<file path="src/rtl/receiver_packetiser_if.sv">
// Framed sample stream leaving the packetiser: one serialised sample per beat,
// qualified by opValid, with channel index and start/end-of-packet markers.
interface receiver_packetiser_if #(
  parameter int W = 14
);
  logic [W-1:0] opData;
  logic [3:0]   opChannel;
  logic         opSoP;
  logic         opEoP;
  logic         opValid;

  modport master (output opData, opChannel, opSoP, opEoP, opValid);
  modport slave  (input  opData, opChannel, opSoP, opEoP, opValid);
endinterface

</file>
<file path="src/rtl/receiver_packetiser.sv">
// Multi-channel receiver packet framer: arms on a synchronised trigger, captures
// a programmable number of sample sets and serialises NUM_CH channels per set.
module receiver_packetiser #(
  parameter int NUM_CH     = 4,
  parameter int W          = 14,
  parameter int LEN_W      = 16,
  parameter int OFFSET_BIN = 1
) (
  input  logic                  ipDspClk,
  input  logic                  Reset,
  input  logic                  ipTrigger,
  input  logic [LEN_W-1:0]      ipLength,
  input  logic [NUM_CH*W-1:0]   ipData,
  input  logic                  ipValid,
  receiver_packetiser_if.master pkt,
  output logic                  opBusy,
  output logic [15:0]           opOverruns,
  output logic [15:0]           opMissedTriggers
);

  typedef enum logic {Idle, Sampling} state_t;

  localparam logic [3:0]   LastCh  = 4'(NUM_CH - 1);
  localparam logic [W-1:0] MsbMask = {1'b1, {(W-1){1'b0}}};
  localparam logic [W-1:0] DataXor = (OFFSET_BIN != 0) ? MsbMask : '0;

  state_t               state, stateNext;
  logic                 trigMeta, trigSync, trigPrev, trigEdge;
  logic [LEN_W-1:0]     len, setCount, curSet;
  logic [NUM_CH*W-1:0]  holdReg;
  logic [3:0]           chan;
  logic                 serActive, lastChan, serFree, eop;
  logic                 capture, overrun, accept, missed;

  always_comb begin
    trigEdge  = trigSync & ~trigPrev;
    lastChan  = (chan == LastCh);
    // The serialiser can take a new set on the cycle its last beat goes out.
    serFree   = !serActive || lastChan;
    eop       = serActive && lastChan && (curSet == len - LEN_W'(1));
    capture   = (state == Sampling) && ipValid && serFree  && (setCount != len);
    overrun   = (state == Sampling) && ipValid && !serFree && (setCount != len);
    accept    = (state == Idle) && trigEdge && (ipLength != '0);
    missed    = trigEdge && !accept;

    stateNext = state;
    case (state)
      Idle:     if (accept) stateNext = Sampling;
      Sampling: if (eop)    stateNext = Idle;
      default:              stateNext = Idle;
    endcase
  end

  always_ff @(posedge ipDspClk) begin
    if (Reset) begin
      state            <= Idle;
      trigMeta         <= 1'b0;
      trigSync         <= 1'b0;
      trigPrev         <= 1'b0;
      len              <= '0;
      setCount         <= '0;
      curSet           <= '0;
      holdReg          <= '0;
      chan             <= '0;
      serActive        <= 1'b0;
      opOverruns       <= '0;
      opMissedTriggers <= '0;
    end else begin
      trigMeta <= ipTrigger;
      trigSync <= trigMeta;
      trigPrev <= trigSync;
      state    <= stateNext;

      if (accept) begin
        len      <= ipLength;
        setCount <= '0;
      end

      if (capture) begin
        holdReg   <= ipData;
        curSet    <= setCount;
        setCount  <= setCount + LEN_W'(1);
        chan      <= '0;
        serActive <= 1'b1;
      end else if (serActive) begin
        holdReg <= holdReg >> W;
        if (lastChan) begin
          chan      <= '0;
          serActive <= 1'b0;
        end else begin
          chan <= chan + 4'd1;
        end
      end

      if (overrun && opOverruns != '1)
        opOverruns <= opOverruns + 16'd1;
      if (missed && opMissedTriggers != '1)
        opMissedTriggers <= opMissedTriggers + 16'd1;
    end
  end

  always_comb begin
    pkt.opValid   = serActive;
    pkt.opData    = serActive ? (holdReg[W-1:0] ^ DataXor) : '0;
    pkt.opChannel = serActive ? chan : '0;
    pkt.opSoP     = serActive && (chan == '0) && (curSet == '0);
    pkt.opEoP     = eop;
    opBusy        = (state == Sampling);
  end

endmodule

</file>
<file path="src/flat_wrapper.sv">
// flat-port wrapper written by rule: the top's interface ports become plain ports
module receiver_packetiser_flat 
#(
  parameter int NUM_CH     = 4,
  parameter int W          = 14,
  parameter int LEN_W      = 16,
  parameter int OFFSET_BIN = 1
)
  (ipDspClk, Reset, ipTrigger, ipLength, ipData, ipValid, opBusy, opOverruns, opMissedTriggers, pkt_opData, pkt_opChannel, pkt_opSoP, pkt_opEoP, pkt_opValid);
  receiver_packetiser_if #(.W(W)) pkt_i ();
  input  logic ipDspClk;
  input  logic Reset;
  input  logic ipTrigger;
  input  logic [LEN_W-1:0] ipLength;
  input  logic [NUM_CH*W-1:0] ipData;
  input  logic ipValid;
  output logic opBusy;
  output logic [15:0] opOverruns;
  output logic [15:0] opMissedTriggers;
  output wire logic [$bits(pkt_i.opData)-1:0] pkt_opData;
  output wire logic [$bits(pkt_i.opChannel)-1:0] pkt_opChannel;
  output wire logic [$bits(pkt_i.opSoP)-1:0] pkt_opSoP;
  output wire logic [$bits(pkt_i.opEoP)-1:0] pkt_opEoP;
  output wire logic [$bits(pkt_i.opValid)-1:0] pkt_opValid;
  assign pkt_opData = pkt_i.opData;
  assign pkt_opChannel = pkt_i.opChannel;
  assign pkt_opSoP = pkt_i.opSoP;
  assign pkt_opEoP = pkt_i.opEoP;
  assign pkt_opValid = pkt_i.opValid;
  receiver_packetiser #(.NUM_CH(NUM_CH), .W(W), .LEN_W(LEN_W), .OFFSET_BIN(OFFSET_BIN)) u_core (.ipDspClk(ipDspClk), .Reset(Reset), .ipTrigger(ipTrigger), .ipLength(ipLength), .ipData(ipData), .ipValid(ipValid), .pkt(pkt_i), .opBusy(opBusy), .opOverruns(opOverruns), .opMissedTriggers(opMissedTriggers));
endmodule
</file>
<file path="config.mk">
export PLATFORM = asap7
export DESIGN_NAME = receiver_packetiser_flat
export DESIGN_NICKNAME = d
export VERILOG_FILES = /design/src/rtl/receiver_packetiser_if.sv /design/src/rtl/receiver_packetiser.sv /design/src/flat_wrapper.sv
export SDC_FILE = /design/constraint.sdc
export NUM_CORES = 1
export LEC_CHECK = 0
export BUFFER_PORTS_ARGS = -buffer_cell BUFx2_ASAP7_75t_R
export CORE_UTILIZATION = 50
export CORNER = BC
export CTS_BUF_LIST = BUFx8_ASAP7_75t_R
export DETAILED_ROUTE_END_ITERATION = 10
export PLACE_DENSITY = 0.73
export SYNTH_ARGS = -nofsm -noshare
export SYNTH_HDL_FRONTEND = slang
export SYNTH_SLANG_ARGS = --single-unit
</file>
<file path="constraint.sdc">
# times in ps, capacitances in fF
create_clock -name ipDspClk -period 300 [get_ports ipDspClk]
set_input_delay 30 -clock ipDspClk [delete_from_list [all_inputs] [get_ports ipDspClk]]
set_output_delay 30 -clock ipDspClk [all_outputs]
set_load 1 [all_outputs]
</file>
==> results of run 1 <==
==> cells in the final DEF (no fill, tap or decap), drive strengths merged <==
cell type,count
OA31,43
AND4,13
NAND2,25
INV,94
OR3,29
AO32,18
AOI211,6
NOR2,73
BUF,198
OAI21,27
OA21,19
AND2,50
OR2,12
NAND3,2
OR5,8
DFFHQN,145
OAI22,3
AND3,67
AO21,14
AO31,2
AOI21,49
NOR3,5
XNOR2,24
OR4,17
AND5,4
XOR2,19
AO22,4
OA211,41
==> area by class of cell <==
cell class | count | area, sq um
clock buffer | 18 | 3.15
clock inverter | 12 | 0.846
fill | 1201 | 96.6
inverter | 82 | 3.60
multi-input combinational | 574 | 66.1
sequential | 145 | 42.4
tap | 112 | 3.27
timing repair buffer | 180 | 14.3
==> worst register-to-register path: cells and delay by family, from the launching register on <==
kind | cells | stage delay [ps]
buffers and inverters | 3 | 67
flip-flops | 1 | 39
AO/OA/AOI/OAI | 3 | 86
XOR/XNOR | 1 | 18
AND/OR/NAND/NOR | 3 | 69
==> through the flow <==
stage	util [%]	area (sq um)	TNS (ps)	instances
global placement	55.8	128	0	1083
finish	58.0	134	0	1123
detailed placement	55.8	128	0	1083
global route	58.0	134	-0.813	1123
floorplan	-	117	0	869
CTS	57.7	133	0	1116
==> power by group <==
group / leakage [nW] / switching (mW) / internal [mW]
sequential: 24.1 / 0.0285 / 0.776
combinational: 60.4 / 0.126 / 0.142
clock: 3.29 / 0.280 / 0.287
total: 87.7 / 0.435 / 1.21
==> how the worst max path moves through the flow <==
| stage | startpoint | endpoint | slack [ps] |
|---|---|---|---|
| floorplan | u_core.opOverruns[1] | u_core.opOverruns[1] | 23 |
| global placement | u_core.opOverruns[4] | u_core.opOverruns[0] | 22 |
| detailed placement | u_core.opOverruns[4] | u_core.opOverruns[0] | 21 |
| CTS | u_core.len[7] | pkt_opEoP | 0.5 |
| global route | u_core.len[7] | pkt_opEoP | -0.8 |
| finish | u_core.len[7] | pkt_opEoP | 6 |
==> cells by family (layout without fill, tap and decap cells) <==
kind of cell | Yosys count | in the layout | synth area share, %
xor gates and xnor gates | 43 | 43 | 5.91
and+or+nand+nor | 305 | 305 | 24.1
DFF | 145 | 145 | 36.2
buffers and inverters | 150 | 292 | 7.39
AOI/OAI and AO/OA | 226 | 226 | 26.4
==> flip-flops by register name, indices dropped and copies added (netlist names) <==
register and flops:
u_core.trigSync 1, u_core.pkt.opValid 1, u_core.setCount 16, u_core.len 16, u_core.opBusy 1, u_core.opMissedTriggers 16
u_core.holdReg 56, u_core.trigPrev 1, u_core.chan 4, u_core.opOverruns 16, u_core.curSet 16, u_core.trigMeta 1
==> what timing repair did <==
action,4_1_cts,5_1_grt
endpoints found under the setup margin,1,1
hold buffers,1,0
hold endpoints to repair,1,0
setup buffers,2,7
pin swaps,0,4
resized for setup,7,2
==> layer usage <==
metal	up-vias	GRT usage [%]	part of all wire, %
M1	3287	-	-
M2	4374	22.3	41
M3	372	18.7	49
M4	98	2.49	6.6
M5	0	2.98	3.6
M6	0	0	0
M7	-	0	0
==> impl_metrics.tcl, run 1 <==
set metrics [dict create \
    status "complete, no violations" \
    core_sq_um 230 \
    initial_core_util_pct 50.7 \
    drt_iter0_drc 186 \
    gp_congestion 0.587 \
    die_w_microns 17.3 \
    holdPathEnd "u_core.len[11]" \
    clk_pin_slew_ps 13 \
    timing.fmax_mhz 3400 \
    finalSetupViolCount 0 \
    path_max_fanout 3 \
    layout_setup_ws_ps 5.82 \
    yosysWarnings 1 \
    num_io_pins 130 \
    routed-wl-m3_microns 1130 \
    end_kind "output port" \
    path_delay_family "simple AND/OR/NAND/NOR gates" \
    area_growth_pct 14.5 \
    r2r-end "u_core.setCount[1]" \
    hpwl_microns 1690 \
    crit_buf_inv 2 \
    clockBufferDepth 2 \
    wl_m4_microns 153 \
    drcViolationCount 0 \
    cts_root_buf "BUFx8" \
    wl_per_cell_microns 2.07 \
    synth_common_cells "DFFHQNx1 (145), INVx1 (82), NOR2x1 (73)" \
    clk_latency_ps 48 \
    syn_area_per_cell_sq_um 0.134 \
    min_path_cells 2 \
    worst-r2r-cell-count 10 \
    nets 1076 \
    min_path_type "in -> reg" \
    rr_startpoint "u_core.len[7]" \
    cts_tree "built" \
    syn-cell-area_sq_um 117 \
    power_mw 1.64 \
    ys_async_sr_fraction_pct 0 \
    cap_violations 0 \
    insertedDiodeCount 0 \
    grt_usage_pct 9.49 \
    ys_types 33 \
    hold_viol_final 0 \
    syn_inst 869 \
    start_kind "register" \
    cp.required_ps 270 \
    fin_hold_ws_ps 2.96 \
    yosysMostFrequentCell "DFFHQNx1" \
    maxSlewHeadroom_pct 54.6 \
    seq_area_frac_synth_pct 36.2 \
    firstDrtPassIters 4 \
    crit_chain "BUFx3 > AND4x1 > AND2x4 > XNOR2x2 > AND5x1 > AND4x1 > AND3x1 > BUFx3" \
    via_per_inst 7.24 \
    p_per_area_nw_per_um2 12300 \
    wirelength_microns 2330 \
    worstPathArrival_ps 264 \
    cts_buffers 17 \
    crit_path_top_delay_cell "DFFHQNx1" \
    grt_remaining_overflow 0 \
    synth_flop_cell "DFFHQNx1" \
    grt_start_max_net_pins 63 \
    cts_sinks 145 \
    worstSetupPathDepth 8 \
    post-route-min-period_ps 294 \
    pre_cts_ws_ps 21.2 \
    wl_m2_microns 959 \
    antenna_left 0 \
    synth.largest_area_cell "DFFHQNx1" \
    num_vias 8131 \
    drive_gt1_share_pct 42.6 \
    num_rows 56 \
    grt_pass1_wl_microns 3700 \
    grt_pass1_vias 7637 \
    irDropWorstVdd_mv 3.77 \
    fin_crit_sh_pct 98.1 \
    yosysTopAreaCellShare_pct 36.2 \
    rrSetupSlack_ps 12 \
    h-tree-depth 4 \
    syn-num-nets 945 \
    critPathMaxStageDelay_ps 39 \
    worst_pin_slew_ps 145 \
    netlist_top_cells_area "DFFHQNx1 (36%), OA31x2 (8.1%), NOR2x1 (5.5%), AND3x1 (5.0%), AOI21x1 (4.9%)" \
    crit_type "reg -> out" \
    power.leakage_nw 87.7 \
    portBuffers 129 \
    maxSlewViolCount 0 \
    hp-start "ipLength[11]" \
    synth-seq-cells 145 \
    dieArea_sq_um 299 \
    worst_clock_skew_ps 3.61 \
    fp.dieH_microns 17.3 \
]
No activity file was read; power rests on OpenSTA's default activity.
==> inputs of run 2 (changes only) <==
==> constraint.sdc (replaced) <==
# times in ps, capacitances in fF
create_clock -name ipDspClk -period 300 [get_ports ipDspClk]
set_input_delay 60 -clock ipDspClk [delete_from_list [all_inputs] [get_ports ipDspClk]]
set_output_delay 60 -clock ipDspClk [all_outputs]
set_load 1 [all_outputs]
==> run 2 against run 1 <==
Register-to-register slack improved by 9 ps; the run now ends with negative setup slack unresolved; largest power group unchanged; die area did not move; via count rose by 0.76%; cell area rose by 1.2%; hold slack improved by 18 ps; clock skew rose by 0.37 ps; global-route usage barely moved; wire length fell by 0.73%.
==> impl_metrics.tcl, run 2 (synthesized netlist as in run 1, its figures left out) <==
set metrics [dict create \
    status "complete, but fails checks" \
    violations "negative setup slack" \
    drt_iter0_drc 186 \
    grt_pass1_vias 7619 \
    antenna_left 0 \
    hp-start "ipTrigger" \
    post-route-min-period_ps 317 \
    drcViolationCount 0 \
    cap_violations 0 \
    initial_core_util_pct 50.7 \
    cts_buffers 17 \
    firstDrtPassIters 4 \
    grt_remaining_overflow 0 \
    hold_viol_final 0 \
    min_path_type "in -> reg" \
    num_rows 56 \
    end_kind "output port" \
    holdPathEnd "u_core.trigMeta" \
    worstPathArrival_ps 257 \
    nets 1084 \
    top_register "u_core.holdReg" \
    core_sq_um 230 \
    cts_tree "built" \
    irDropWorstVdd_mv 3.83 \
    portBuffers 129 \
    r2r-end "u_core.setCount[2]" \
    h-tree-depth 4 \
    cts_root_buf "BUFx8" \
    grt_usage_pct 9.46 \
    clk_latency_ps 49 \
    via_per_inst 7.23 \
    worst_clock_skew_ps 3.98 \
    clk_pin_slew_ps 15 \
    power.leakage_nw 89.5 \
    num_io_pins 130 \
    insertedDiodeCount 0 \
    fin_hold_ws_ps 20.9 \
    area_growth_pct 15.8 \
    fin_tns_setup_ps -16.7 \
    fin_crit_sh_pct 106 \
    min_path_cells 2 \
    final_common_cell "DFFHQNx1" \
    dieArea_sq_um 299 \
    rr_startpoint "u_core.len[9]" \
    grt_start_max_net_pins 63 \
    path_max_fanout 5 \
    gp_congestion 0.581 \
    pre_cts_ws_ps 13.7 \
    hpwl_microns 1650 \
    grt_pass1_wl_microns 3700 \
    timing.fmax_mhz 3160 \
    p_per_area_nw_per_um2 12600 \
    power_mw 1.70 \
    cts_sinks 145 \
    wl_per_cell_microns 2.04 \
    drive_gt1_share_pct 43.5 \
    clockBufferDepth 2 \
    wirelength_microns 2310 \
    maxSlewHeadroom_pct 64.3 \
    crit_type "reg -> out" \
    maxSlewViolCount 0 \
    largest_reg_flops 56 \
    worst_pin_slew_ps 114 \
    rrSetupSlack_ps 21 \
    fp.dieH_microns 17.3 \
    final_cell_mix "DFFHQNx1 (140), BUFx2 (128), INVx1 (81), NOR2x1 (72), AND3x1 (66)" \
    finalSetupViolCount 1 \
    num_vias 8193 \
    cp.required_ps 240 \
    die_w_microns 17.3 \
    start_kind "register" \
    grt_setup_unrepaired "true" \
    worst-r2r-cell-count 9 \
    layout_setup_ws_ps -16.7 \
]
run 2: cell count changes in the layout (fill, tap and decap cells not counted), moves of 2 or more:
| cell | before | now |
|---|---|---|
| INVx3 | 2 | 4 |
| INVx5 | 1 | 3 |
| BUFx6f | 7 | 10 |
| INVx6 | 0 | 3 |
| INVx2 | 6 | 2 |
| BUFx3 | 44 | 50 |
run 2: metrics by stage:
stage / cell area [sq um] / cells / utilization, %
final: 135 / 1133 / 58.7
after global routing: 135 / 1133 / 58.7
after CTS: 135 / 1131 / 58.6
after detailed placement: 129 / 1084 / 55.9
after global placement: 129 / 1084 / 55.9
after floorplan: 117 / 869 / -
run 2: layout make-up:
class | instances | area (sq um)
clock buffers | 18 | 3.15
clock inverters | 14 | 1.53
fillers | 1211 | 95.0
inverters | 82 | 3.60
multi-input cells | 574 | 66.2
flip-flops and latches | 145 | 42.4
well taps | 112 | 3.27
repair buffers | 188 | 15.2
run 2: how the worst max path moves through the flow:
stage	from	slack, ps	end
floorplan	ipLength[6]	16	u_core.opMissedTriggers[11]
global placement	ipLength[6]	15	u_core.opMissedTriggers[11]
detailed placement	ipLength[6]	14	u_core.opMissedTriggers[11]
CTS	u_core.len[4]	-18	pkt_opEoP
global route	u_core.len[4]	-23	pkt_opEoP
finish	u_core.len[4]	-17	pkt_opEoP
run 2: power by group:
part	switching (mW)	internal [mW]	total, mW
Clock	0.316	0.302	0.619
Combinational	0.128	0.148	0.275
Sequential	0.0286	0.775	0.804
run 2: routing by layer:
| metal | global-route usage [%] | part of all wire [%] | up-vias | wire, microns |
|---|---|---|---|---|
| M2 | 22.5 | 41 | 4362 | 945 |
| M4 | 2.92 | 8.0 | 106 | 184 |
| M5 | 2.79 | 3.6 | 0 | 83 |
| M3 | 18.2 | 48 | 420 | 1100 |
| M1 | - | - | 3305 | - |
| M6 | 0 | 0 | 0 | 0 |
| M7 | 0 | 0 | - | 0 |
run 2: critical path, cell delays in order, from the launching register on:
cell and delay [ps]:
DFFHQNx2 50, AND4x1 31, AND2x4 18, XNOR2x2 20, AND5x1 30, AND4x1 26
AND3x1 19, BUFx3 13
run 2: timing repair:
item,CTS,global route
endpoints found under the setup margin,1,1
hold buffers,0,0
pin swaps,9,5
setup buffers,15,2
gates cloned,0,0
resized for setup,8,3
==> inputs of run 3 (changes only) <==
PLACE_DENSITY = 0.75   (was 0.73)
clock period = 265 ps   (was 300 ps; I/O delays follow)
==> run 3 against run 2 <==
The flow still finishes with violations (negative setup slack); non-clock buffer count grew 41; combinational power grew 25%; clock power grew 16%; die area is the same; first-iteration DRC count grew 8.1%; wire length grew 2.5%; cell area grew 4.3%; clock skew grew 0.60 ps; via count grew 3.7%; sequential power grew 13%; core utilization grew 2.5 points.
==> impl_metrics.tcl, run 3 (synthesized netlist as in run 1, its figures left out) <==
set metrics [dict create \
    status "complete, but fails checks" \
    violations "negative setup slack" \
    hpwl_microns 1700 \
    grt_remaining_overflow 0 \
    post-route-min-period_ps 315 \
    insertedDiodeCount 0 \
    maxSlewHeadroom_pct 48.5 \
    drcViolationCount 0 \
    routed-wl-m3_microns 1150 \
    cts_tree "built" \
    antenna_left 0 \
    grt_pass1_wl_microns 3650 \
    core_sq_um 230 \
    hold_viol_final 0 \
    finalSetupViolCount 27 \
    internal-power_mw 1.40 \
    largest_reg_flops 56 \
    initial_core_util_pct 50.7 \
    cp_common_cell "AND4x1" \
    crit_type "reg -> out" \
    num_rows 56 \
    p_switching_mw 0.566 \
    top_register "u_core.holdReg" \
    fin_hold_ws_ps 11.8 \
    crit_path_top_delay_cell "DFFHQNx2" \
    worstPathArrival_ps 262 \
    gp_congestion 0.588 \
    path_max_fanout 5 \
    path_delay_family "simple AND/OR/NAND/NOR gates" \
    cp.required_ps 212 \
    p_clk_share_pct 36.3 \
    worst_clock_skew_ps 4.58 \
    grt_usage_pct 9.29 \
    die_w_microns 17.3 \
    nets 1125 \
    worst_pin_slew_ps 165 \
    maxSlewViolCount 0 \
    cts_root_buf "BUFx8" \
    final_cell_mix "DFFHQNx1 (143), BUFx2 (127), INVx1 (81), BUFx3 (75), NOR2x1 (71)" \
    cap_violations 0 \
    critPathMaxStageDelay_ps 51 \
    wirelength_microns 2370 \
    clk_pin_slew_ps 17 \
    min_path_type "in -> reg" \
    timing.fmax_mhz 3180 \
    wl_per_cell_microns 2.02 \
    pwr-share-seq_pct 46.2 \
    h-tree-depth 4 \
    firstDrtPassIters 4 \
    drt_iter0_drc 201 \
    portBuffers 129 \
    drive_gt1_share_pct 45.5 \
    clockBufferDepth 2 \
    grt_pass1_vias 7943 \
    crit_chain "AND4x1 > AND2x4 > XNOR2x2 > AND5x1 > AND4x1 > AND3x1 > BUFx3" \
    power.leakage_nw 97.7 \
    dr.max_layer_used "M5" \
    crit_buf_inv 1 \
    p_per_area_nw_per_um2 14000 \
    layout_setup_ws_ps -49.6 \
    fp.dieH_microns 17.3 \
    grt_start_max_net_pins 63 \
    wl_m4_microns 175 \
    fin_crit_sh_pct 119 \
    cts_sinks 145 \
    num_io_pins 130 \
    dieArea_sq_um 299 \
    via_per_inst 7.23 \
    end_kind "output port" \
    hold_buffers 0 \
    start_kind "register" \
    clk_latency_ps 51 \
    final_common_cell "DFFHQNx1" \
    irDropWorstVdd_mv 4.84 \
    wl_m2_microns 952 \
    grt_setup_unrepaired "true" \
    swShare_pct 28.7 \
    area_growth_pct 20.8 \
    combPwrFrac_pct 17.5 \
    cts_buffers 17 \
    num_vias 8493 \
    pre_cts_ws_ps -5.64 \
]
==> run 3: metal layers <==
layer / vias up / global-route usage [%]
M2: 4580 / 21.4
M5: 0 / 3.13
M4: 97 / 2.51
M3: 429 / 18.4
M7: - / 0
M1: 3387 / -
M6: 0 / 0
==> run 3: final cells by class <==
| cell class | instances | area [sq um] |
|---|---|---|
| clock buffer | 17 | 2.97 |
| tap | 112 | 3.27 |
| clock inverter | 15 | 2.60 |
| sequential | 145 | 42.3 |
| timing repair buffer | 229 | 20.0 |
| inverter | 82 | 3.60 |
| multi-input combinational | 574 | 66.3 |
| fill | 1175 | 89.2 |
==> run 3: through the flow <==
stage / area (sq um) / TNS [ps] / utilization, % / instances / total power [mW]
global placement: 132 / -8.86 / 57.3 / 1120 / 1.25
finish: 141 / -115 / 61.2 / 1174 / 1.97
floorplan: 117 / -67.2 / - / 869 / 1.18
detailed placement: 132 / -12.7 / 57.3 / 1120 / 1.26
global route: 141 / -203 / 61.2 / 1174 / 2.01
CTS: 138 / -90.5 / 60.1 / 1158 / 1.95
==> run 3: final timing paths <==
kind,start,slack [ps],end,cells past startpoint
min reg2reg,u_core.trigMeta,34,u_core.trigSync,1
max,u_core.len[4],-50,pkt_opEoP,7
min,ipTrigger,12,u_core.trigMeta,2
max reg2reg,u_core.len[1],-5,u_core.holdReg[49],11
==> run 3: repair_timing <==
action / in CTS / in global routing
pin swaps: 5 / 14
gates cloned: 0 / 6
setup buffers: 6 / 10
gates resized for setup: 6 / 27
setup endpoints to repair: 2 / 79
==> run 3: power by group through the flow <==
stage / combinational, mW / clock, mW / sequential, mW
after floorplan: 0.249 / 0 / 0.932
after global placement: 0.317 / 0 / 0.936
after global routing: 0.357 / 0.745 / 0.910
final: 0.344 / 0.715 / 0.909
after CTS: 0.323 / 0.717 / 0.909
after detailed placement: 0.319 / 0 / 0.936
